[config.mk]
export PLATFORM = asap7
export DESIGN_NAME = prog_loader
export DESIGN_NICKNAME = d
export VERILOG_FILES = /design/src/rtl/prog_loader_pkg.sv /design/src/rtl/prog_loader_gap.sv /design/src/rtl/prog_loader.sv
export SDC_FILE = /design/constraint.sdc
export NUM_CORES = 1
export LEC_CHECK = 0
export BUFFER_PORTS_ARGS = -buffer_cell BUFx2_ASAP7_75t_R
export CORE_ASPECT_RATIO = 0.8
export CORE_MARGIN = 1.2
export CORE_UTILIZATION = 39
export CORNER = WC
export DETAILED_ROUTE_END_ITERATION = 12
export PLACE_DENSITY = 0.68
export RECOVER_POWER = 100
export SETUP_SLACK_MARGIN = 2.0
export SLEW_MARGIN = 30
export SYNTH_ARGS = -nofsm -noshare
export SYNTH_HDL_FRONTEND = slang
export SYNTH_SLANG_ARGS = --single-unit
export TNS_END_PERCENT = 100
[constraint.sdc]
# times in ps, capacitances in fF
create_clock -name clk -period 760 [get_ports clk]
set_input_delay 38 -clock clk [delete_from_list [all_inputs] [get_ports clk]]
set_output_delay 38 -clock clk [all_outputs]
set_load 2 [all_outputs]
[src/rtl/prog_loader_pkg.sv]
// prog_loader_pkg: shared constants and types for the program loader.
//   state_e            - loader FSM state encoding
//   SYNC_BYTE_DEFAULT  - default frame start marker
//   WORD_W             - instruction word width in bits
package prog_loader_pkg;

  typedef enum logic [2:0] {
    IDLE,
    LEN,
    DATA_HI,
    DATA_LO,
    CHECK,
    DONE,
    ERROR
  } state_e;

  localparam logic [7:0] SYNC_BYTE_DEFAULT = 8'hA5;
  localparam int         WORD_W            = 16;

endpackage

[src/rtl/prog_loader_gap.sv]
// gap_timer: byte-gap watchdog for the program loader.
//   clk, reset : clock and synchronous active-high reset
//   enable     : count only while a frame is in progress; counter held at 0 otherwise
//   kick       : a byte arrived this cycle; restarts the count
//   expired    : this is the TIMEOUT_CYC-th consecutive cycle without a byte
module gap_timer #(
  parameter int TIMEOUT_CYC = 1000
) (
  input  logic clk,
  input  logic reset,
  input  logic enable,
  input  logic kick,
  output logic expired
);

  localparam int              CNT_W = $clog2(TIMEOUT_CYC + 1);
  localparam logic [CNT_W-1:0] TERM = CNT_W'(TIMEOUT_CYC - 1);

  logic [CNT_W-1:0] cnt_q, cnt_d;

  // cnt_q holds the number of byte-less cycles already elapsed; the cycle on
  // which it equals TERM is the TIMEOUT_CYC-th one. A kick on that same cycle
  // wins, so a byte at the terminal count is never lost.
  always_comb begin
    expired = enable && !kick && (cnt_q == TERM);
    cnt_d   = cnt_q + 1'b1;
    if (!enable || kick || expired) begin
      cnt_d = '0;
    end
  end

  always_ff @(posedge clk) begin
    if (reset) begin
      cnt_q <= '0;
    end else begin
      cnt_q <= cnt_d;
    end
  end

endmodule

[src/rtl/prog_loader.sv]
// prog_loader: receives a framed program over a byte stream and writes it into
// instruction memory, holding the processor in reset until a frame verifies.
// Frame: SYNC_BYTE, N, N x {hi, lo}, C where C = XOR of the 2N data bytes.
//   clk, reset          : clock, synchronous active-high reset
//   rx_valid, rx_data   : one-cycle byte strobe and byte
//   mem_we              : one-cycle write strobe per received word
//   mem_addr, mem_wdata : word index within the frame and the {hi,lo} word
//   cpu_reset           : high except after a verified frame
//   load_done           : verified frame loaded (sticky until reset)
//   err                 : last frame failed (length, checksum or byte gap)
module prog_loader
  import prog_loader_pkg::*;
#(
  parameter int         ADDR_W      = 8,
  parameter logic [7:0] SYNC_BYTE   = SYNC_BYTE_DEFAULT,
  parameter int         TIMEOUT_CYC = 1000
) (
  input  logic              clk,
  input  logic              reset,
  input  logic              rx_valid,
  input  logic [7:0]        rx_data,
  output logic              mem_we,
  output logic [ADDR_W-1:0] mem_addr,
  output logic [WORD_W-1:0] mem_wdata,
  output logic              cpu_reset,
  output logic              load_done,
  output logic              err
);

  // Wide enough for both N (8 bits) and 2^ADDR_W, so the length check and the
  // word index never overflow.
  localparam int               CNT_W     = ((ADDR_W > 8) ? ADDR_W : 8) + 1;
  localparam logic [CNT_W-1:0] MAX_WORDS = CNT_W'(2 ** ADDR_W);

  state_e            state_q, state_d;
  logic [CNT_W-1:0]  len_q, len_d;
  logic [CNT_W-1:0]  idx_q, idx_d;
  logic [7:0]        hi_q, hi_d;
  logic [7:0]        csum_q, csum_d;
  logic              mem_we_q, mem_we_d;
  logic [ADDR_W-1:0] mem_addr_q, mem_addr_d;
  logic [WORD_W-1:0] mem_wdata_q, mem_wdata_d;
  logic              cpu_reset_q, cpu_reset_d;
  logic              load_done_q, load_done_d;
  logic              err_q, err_d;

  logic              timer_en;
  logic              expired;

  assign timer_en = (state_q == LEN) || (state_q == DATA_HI) ||
                    (state_q == DATA_LO) || (state_q == CHECK);

  gap_timer #(
    .TIMEOUT_CYC(TIMEOUT_CYC)
  ) u_gap_timer (
    .clk    (clk),
    .reset  (reset),
    .enable (timer_en),
    .kick   (rx_valid),
    .expired(expired)
  );

  always_comb begin
    state_d     = state_q;
    len_d       = len_q;
    idx_d       = idx_q;
    hi_d        = hi_q;
    csum_d      = csum_q;
    mem_we_d    = 1'b0;
    mem_addr_d  = mem_addr_q;
    mem_wdata_d = mem_wdata_q;

    case (state_q)
      IDLE, ERROR: begin
        if (rx_valid && (rx_data == SYNC_BYTE)) begin
          state_d = LEN;
          csum_d  = '0;
          idx_d   = '0;
        end
      end
      LEN: begin
        if (rx_valid) begin
          len_d = CNT_W'(rx_data);
          if ((rx_data == 8'd0) || (CNT_W'(rx_data) > MAX_WORDS)) begin
            state_d = ERROR;
          end else begin
            state_d = DATA_HI;
          end
        end else if (expired) begin
          state_d = ERROR;
        end
      end
      DATA_HI: begin
        if (rx_valid) begin
          hi_d    = rx_data;
          csum_d  = csum_q ^ rx_data;
          state_d = DATA_LO;
        end else if (expired) begin
          state_d = ERROR;
        end
      end
      DATA_LO: begin
        if (rx_valid) begin
          csum_d      = csum_q ^ rx_data;
          mem_we_d    = 1'b1;
          mem_addr_d  = idx_q[ADDR_W-1:0];
          mem_wdata_d = {hi_q, rx_data};
          if ((idx_q + 1'b1) == len_q) begin
            state_d = CHECK;
          end else begin
            idx_d   = idx_q + 1'b1;
            state_d = DATA_HI;
          end
        end else if (expired) begin
          state_d = ERROR;
        end
      end
      CHECK: begin
        if (rx_valid) begin
          state_d = (rx_data == csum_q) ? DONE : ERROR;
        end else if (expired) begin
          state_d = ERROR;
        end
      end
      DONE: begin
        state_d = DONE;
      end
      default: begin
        state_d = IDLE;
      end
    endcase

    // Status outputs are registered from the next state so they change on the
    // same edge that accepts the deciding byte.
    load_done_d = (state_d == DONE);
    err_d       = (state_d == ERROR);
    cpu_reset_d = (state_d != DONE);
  end

  always_ff @(posedge clk) begin
    if (reset) begin
      state_q     <= IDLE;
      len_q       <= '0;
      idx_q       <= '0;
      hi_q        <= '0;
      csum_q      <= '0;
      mem_we_q    <= 1'b0;
      mem_addr_q  <= '0;
      mem_wdata_q <= '0;
      cpu_reset_q <= 1'b1;
      load_done_q <= 1'b0;
      err_q       <= 1'b0;
    end else begin
      state_q     <= state_d;
      len_q       <= len_d;
      idx_q       <= idx_d;
      hi_q        <= hi_d;
      csum_q      <= csum_d;
      mem_we_q    <= mem_we_d;
      mem_addr_q  <= mem_addr_d;
      mem_wdata_q <= mem_wdata_d;
      cpu_reset_q <= cpu_reset_d;
      load_done_q <= load_done_d;
      err_q       <= err_d;
    end
  end

  assign mem_we    = mem_we_q;
  assign mem_addr  = mem_addr_q;
  assign mem_wdata = mem_wdata_q;
  assign cpu_reset = cpu_reset_q;
  assign load_done = load_done_q;
  assign err       = err_q;

endmodule

== Yosys cells after proc, flatten, opt, wreduce, memory -nomap -nowiden ==
Index checks and enable logic that the tools add are counted.

* Add/sub/neg operators: 2
* Reductions and logical operators: 23
* Equal/unequal tests: 17
* Multiplexer cells: 18
* Bitwise logic cells: 2

{| class="wikitable"
|+ Operator list
! operator !! number
|-
| $mux W9 || 3
|-
| $mux W3 || 8
|-
| $pmux W3 S6 || 1
|-
| $pmux W9 S2 || 1
|-
| $mux W8 || 2
|-
| $pmux W8 S2 || 1
|-
| $eq A3 B3 Y1 const B || 5
|-
| $add A10 B1 Y10 const B || 1
|-
| $eq A10 B10 Y1 const B || 1
|-
| $add A9 B1 Y9 const B || 1
|-
| $eq A9 B8 Y1 || 1
|-
| $eq A8 B8 Y1 || 1
|-
| $eq A8 B8 Y1 const B || 1
|-
| $logic_not A8 Y1 || 1
|-
| $reduce_or A2 Y1 || 4
|-
| $xor A8 B8 Y8 || 1
|-
| $eq A3 B2 Y1 const B || 2
|-
| $ne A2 B2 Y1 const B || 3
|-
| $reduce_and A2 Y1 || 3
|-
| $logic_or A1 B1 Y1 || 5
|-
| $reduce_and A4 Y1 || 1
|-
| $reduce_bool A2 Y1 || 2
|-
| $eq A3 B1 Y1 const B || 1
|-
| $logic_and A1 B1 Y1 || 3
|-
| other kinds (8) || 9
|}

* Bits in registers: 74
* Output and inout bits: 28
* Input port bits: 11

== Logic depth before layout (Yosys ltp) ==
* Depth after elaboration: 10
* Depth in mapped cells: 10
* Mapped depth without buffers: 6

== By module ==
From an unflattened synthesis, not the netlist that was laid out.

* Cell total of the unflattened synthesis: 452
* Area total of the unflattened synthesis: 57.270 um^2

{| class="wikitable"
|+ Modules (own cells, without submodules)
! module !! times used !! cells each !! area an instance (um^2)
|-
| prog_loader || 1 || 406 || 50.957
|-
| gap_timer || 1 || 46 || 6.313
|}

== Worst setup path before layout ==
No wires, ideal clock.

* Path type: register -> register
* Start point: register idx_q[2]
* End point: register state_q[2]
* Data arrival time: 510.1 ps
* Clock period less this slack: 540.1 ps
* Cell stages (with the launch flop): 11
* Slack: 219.9 ps
* Path through: DFFHQNx1 > BUFx6f > OR5x1 > BUFx3 > OR3x1 > XNOR2x1 > OR5x1 > BUFx6f > BUFx12f > OR3x1 > NAND2x1

* Word-level cells in the longest chain between the ends: 5

{| class="wikitable"
|+ Ends and longest elaborated chain
! what !! line !! text
|-
| from (decl) || prog_loader.sv:37 || <nowiki>logic [CNT_W-1:0] idx_q, idx_d;</nowiki>
|-
| from (signal assigned) || prog_loader.sv:156 || <nowiki>idx_q <= idx_d;</nowiki>
|-
| $add A9 B1 Y9 || prog_loader.sv:108 || <nowiki>if ((idx_q + 1'b1) == len_q) begin</nowiki>
|-
| $eq A9 B8 Y1 || prog_loader.sv:108 ||
|-
| $mux W3 || prog_loader.sv:108 ||
|-
| $mux W3 || prog_loader.sv:103 || <nowiki>if (rx_valid) begin</nowiki>
|-
| $pmux W3 S6 || prog_loader.sv:73 || <nowiki>case (state_q)</nowiki>
|-
| to (signal assigned) || prog_loader.sv:154 || <nowiki>state_q <= state_d;</nowiki>
|-
| to (decl) || prog_loader.sv:35 || <nowiki>state_e state_q, state_d;</nowiki>
|}

Every way passes these cells.
A chain may end at the register's enable or synchronous reset.

== Final worst setup path ==
* Start point: register idx_q[0]
* End point: register state_q[2]

Same word-level chain as after synthesis.

==> results.cfg <==
[run_status]
outcome = finished clean

[die]
dieWidth_um = 16.1
die_h_um = 13.4
io-pin-count = 39
rows = 40
initial_utilization_pct = 40.0
dieArea_um2 = 216
core_um2 = 148

[yosys]
synthesis.nets = 489
synth_commonest_cells = 74 x DFFHQNx1, 72 x BUFx2, 55 x NAND2x1, 47 x OA211x2, 44 x INVx1
async_flop_share_pct = 0
synth_most_common_cell = DFFHQNx1
synth_top_area_cell = DFFHQNx1
netlist_top_cells_area = DFFHQNx1 37%, OA211x2 9.3%, BUFx2 8.9%
synth.avg_cell_area_um2 = 0.123
synth.distinct_cells = 29
synth_warnings = 1
yosys_most_used_dff = DFFHQNx1
syn-cell-area_um2 = 59.0
ys_seq_area_share_pct = 36.6
synth_top_area_share_pct = 36.6
syn_inst = 478
ys_ff_latch = 74

[worst_setup_path]
cp-end-kind = register
slowest_stage = DFFHQNx1
cpPeakStageDelay_ps = 128
worstPathArrival_ps = 708
cp-start-kind = register
cp.required_ps = 833
cp_max_fo = 11
path_cells = OR5x1 -> OR3x1 -> XNOR2x1 -> OR5x1 -> BUFx2 -> BUFx2 -> OR3x1 -> NAND2x1
crit_type = register to register
critPathTopFamily = simple AND/OR/NAND/NOR gates
cp_num_buf_inv = 2

[route]
drtIter0Drc = 113
dr.pass1.iters = 2
wl_mm = 1.01
wire_per_inst_um = 1.85
vias_per_cell = 6.95
ant_nets = 0
drc = 0
via_count = 3804

[global_route]
use_m4_pct = 2.44
busiest_layer = M2
grtUsagem3_pct = 10.6
grt_pass1_vias = 3481
grt_pass1_wl_mm = 1.63
gr-total-overflow = 0
grt_start_max_net_pins = 61
m2_usage_pct = 13.2
grt_util_all_layers_pct = 5.76

[layout]
diodes = 0
areaGrowthSynthToFinish_pct = 3.63
final_cells = 547
final_nets = 473
drive_above_1_share_pct = 36.6

[sta]
layout_worst_path_cycle_share_pct = 83.6
fin_skew_ps = 7.97
finalSetupViolCount = 0
clock.fmax_mhz = 1570
worst_slew_pin_slew_ps = 209
relSlewSlack_pct = 34.7
slew_violations = 0
fin_crit_ps = 635
rsz0062_at_grt = false
hold_viol_final = 0
setup_tns_ps = 0
worst_slack_ps = 125

[placed_design]
post-place-cells = 519
hpwl_um = 700
gp_congestion = 0.519
pre_cts_ws_ps = 148
portBuffers = 38

[clock_network]
clock_latency_ps = 97
cts_hold_buf = 2
clkTransAtPathRegs_ps = 39
cts-root-buf = BUFx4
cts_buffers = 9
cts_tree = built
clkSinkCount = 74
cts_buffer_depth = 2
post_cts_resized = 0
postCtsSetupRepairBufs = 0
cts-htree-levels = 3

[pwr]
power_uw = 164
ir_drop_mv = 0.732
p_leak_uw = 0.842
p_per_area_nw_per_um2 = 2690

[job]
drv_cap = 0

[min_path]
hold_path.class = input pin to register
-- kinds of logic after synthesis --
| kind of cell | share of synthesized area (%) |
|---|---|
| flip-flops | 36.6 |
| XOR/XNOR | 6.58 |
| AND/OR/NAND/NOR | 26.1 |
| AO/OA/AOI/OAI | 17.1 |
| buffers and inverters | 13.6 |
-- layout make-up --
| cell class | count | area [µm²] |
|---|---|---|
| Clock buffer | 11 | 1.47 |
| Clock inverter | 5 | 0.714 |
| Fill cell | 704 | 86.4 |
| Inverter | 44 | 1.95 |
| Multi-Input combinational cell | 282 | 29.3 |
| Sequential cell | 74 | 21.6 |
| Tap cell | 80 | 2.33 |
| Timing Repair Buffer | 51 | 3.72 |
-- path summary, 6_finish.rpt --
check / to / cells after the start / slack (ps) / from
hold / removal: len_q[7]$_SDFFE_PP0P_ / 2 / 12 / rx_data[7]
setup / recovery: state_q[2]$_SDFF_PP0_ / 8 / 125 / idx_q[0]$_SDFFE_PP0P_
hold reg to reg: u_gap_timer.cnt_q[2]$_SDFF_PP0_ / 2 / 99 / u_gap_timer.cnt_q[2]$_SDFF_PP0_
setup reg to reg: state_q[2]$_SDFF_PP0_ / 8 / 125 / idx_q[0]$_SDFFE_PP0P_
-- where the power goes --
group	switching, µW	internal, µW	total, µW	leakage (µW)
clock	35.6	32.2	67.9	0.0352
combinational	3.55	1.87	6.05	0.620
sequential	0.0391	90.1	90.4	0.186
-- sequential cells by signal, summed over array words and instances (netlist names) --
name,cells
len_q,8
mem_wdata,16
mem_we,1
hi_q,8
cpu_reset,1
err,1
idx_q,9
mem_addr,8
state_q,3
csum_q,8
u_gap_timer.cnt_q,10
load_done,1
-- layer usage --
layer  vias up  wire length [µm]
M3         173               476
M7           -                 0
M4          31                76
M1        1533                 -
M5           0                29
M2        2067               431
M6           0                 0
-- placed cells by master, fill, tap and decap left out, drive strengths merged, types with 3 or more instances in the layout --
cell type	n
AND2	8
AND3	23
AND4	7
AND5	3
AO21	10
AOI21	11
BUF	62
DFFHQN	74
INV	48
NAND2	55
NOR2	17
OA21	10
OA211	47
OAI21	4
OR2	12
OR3	29
OR4	11
OR5	4
XNOR2	7
XOR2	17
-- through the flow --
| stage | area [µm²] | util [%] | hold slack (ps) |
|---|---|---|---|
| after CTS | 60.4 | 40.9 | 0.272 |
| final | 61.1 | 41.4 | 11.7 |
| after global routing | 61.1 | 41.4 | 3.77 |
| after floorplan | 59.0 | - | 73.6 |
| after detailed placement | 58.1 | 39.3 | 99.3 |
| after global placement | 58.0 | 39.3 | 97.2 |
Power figures use the tool's default switching activity.
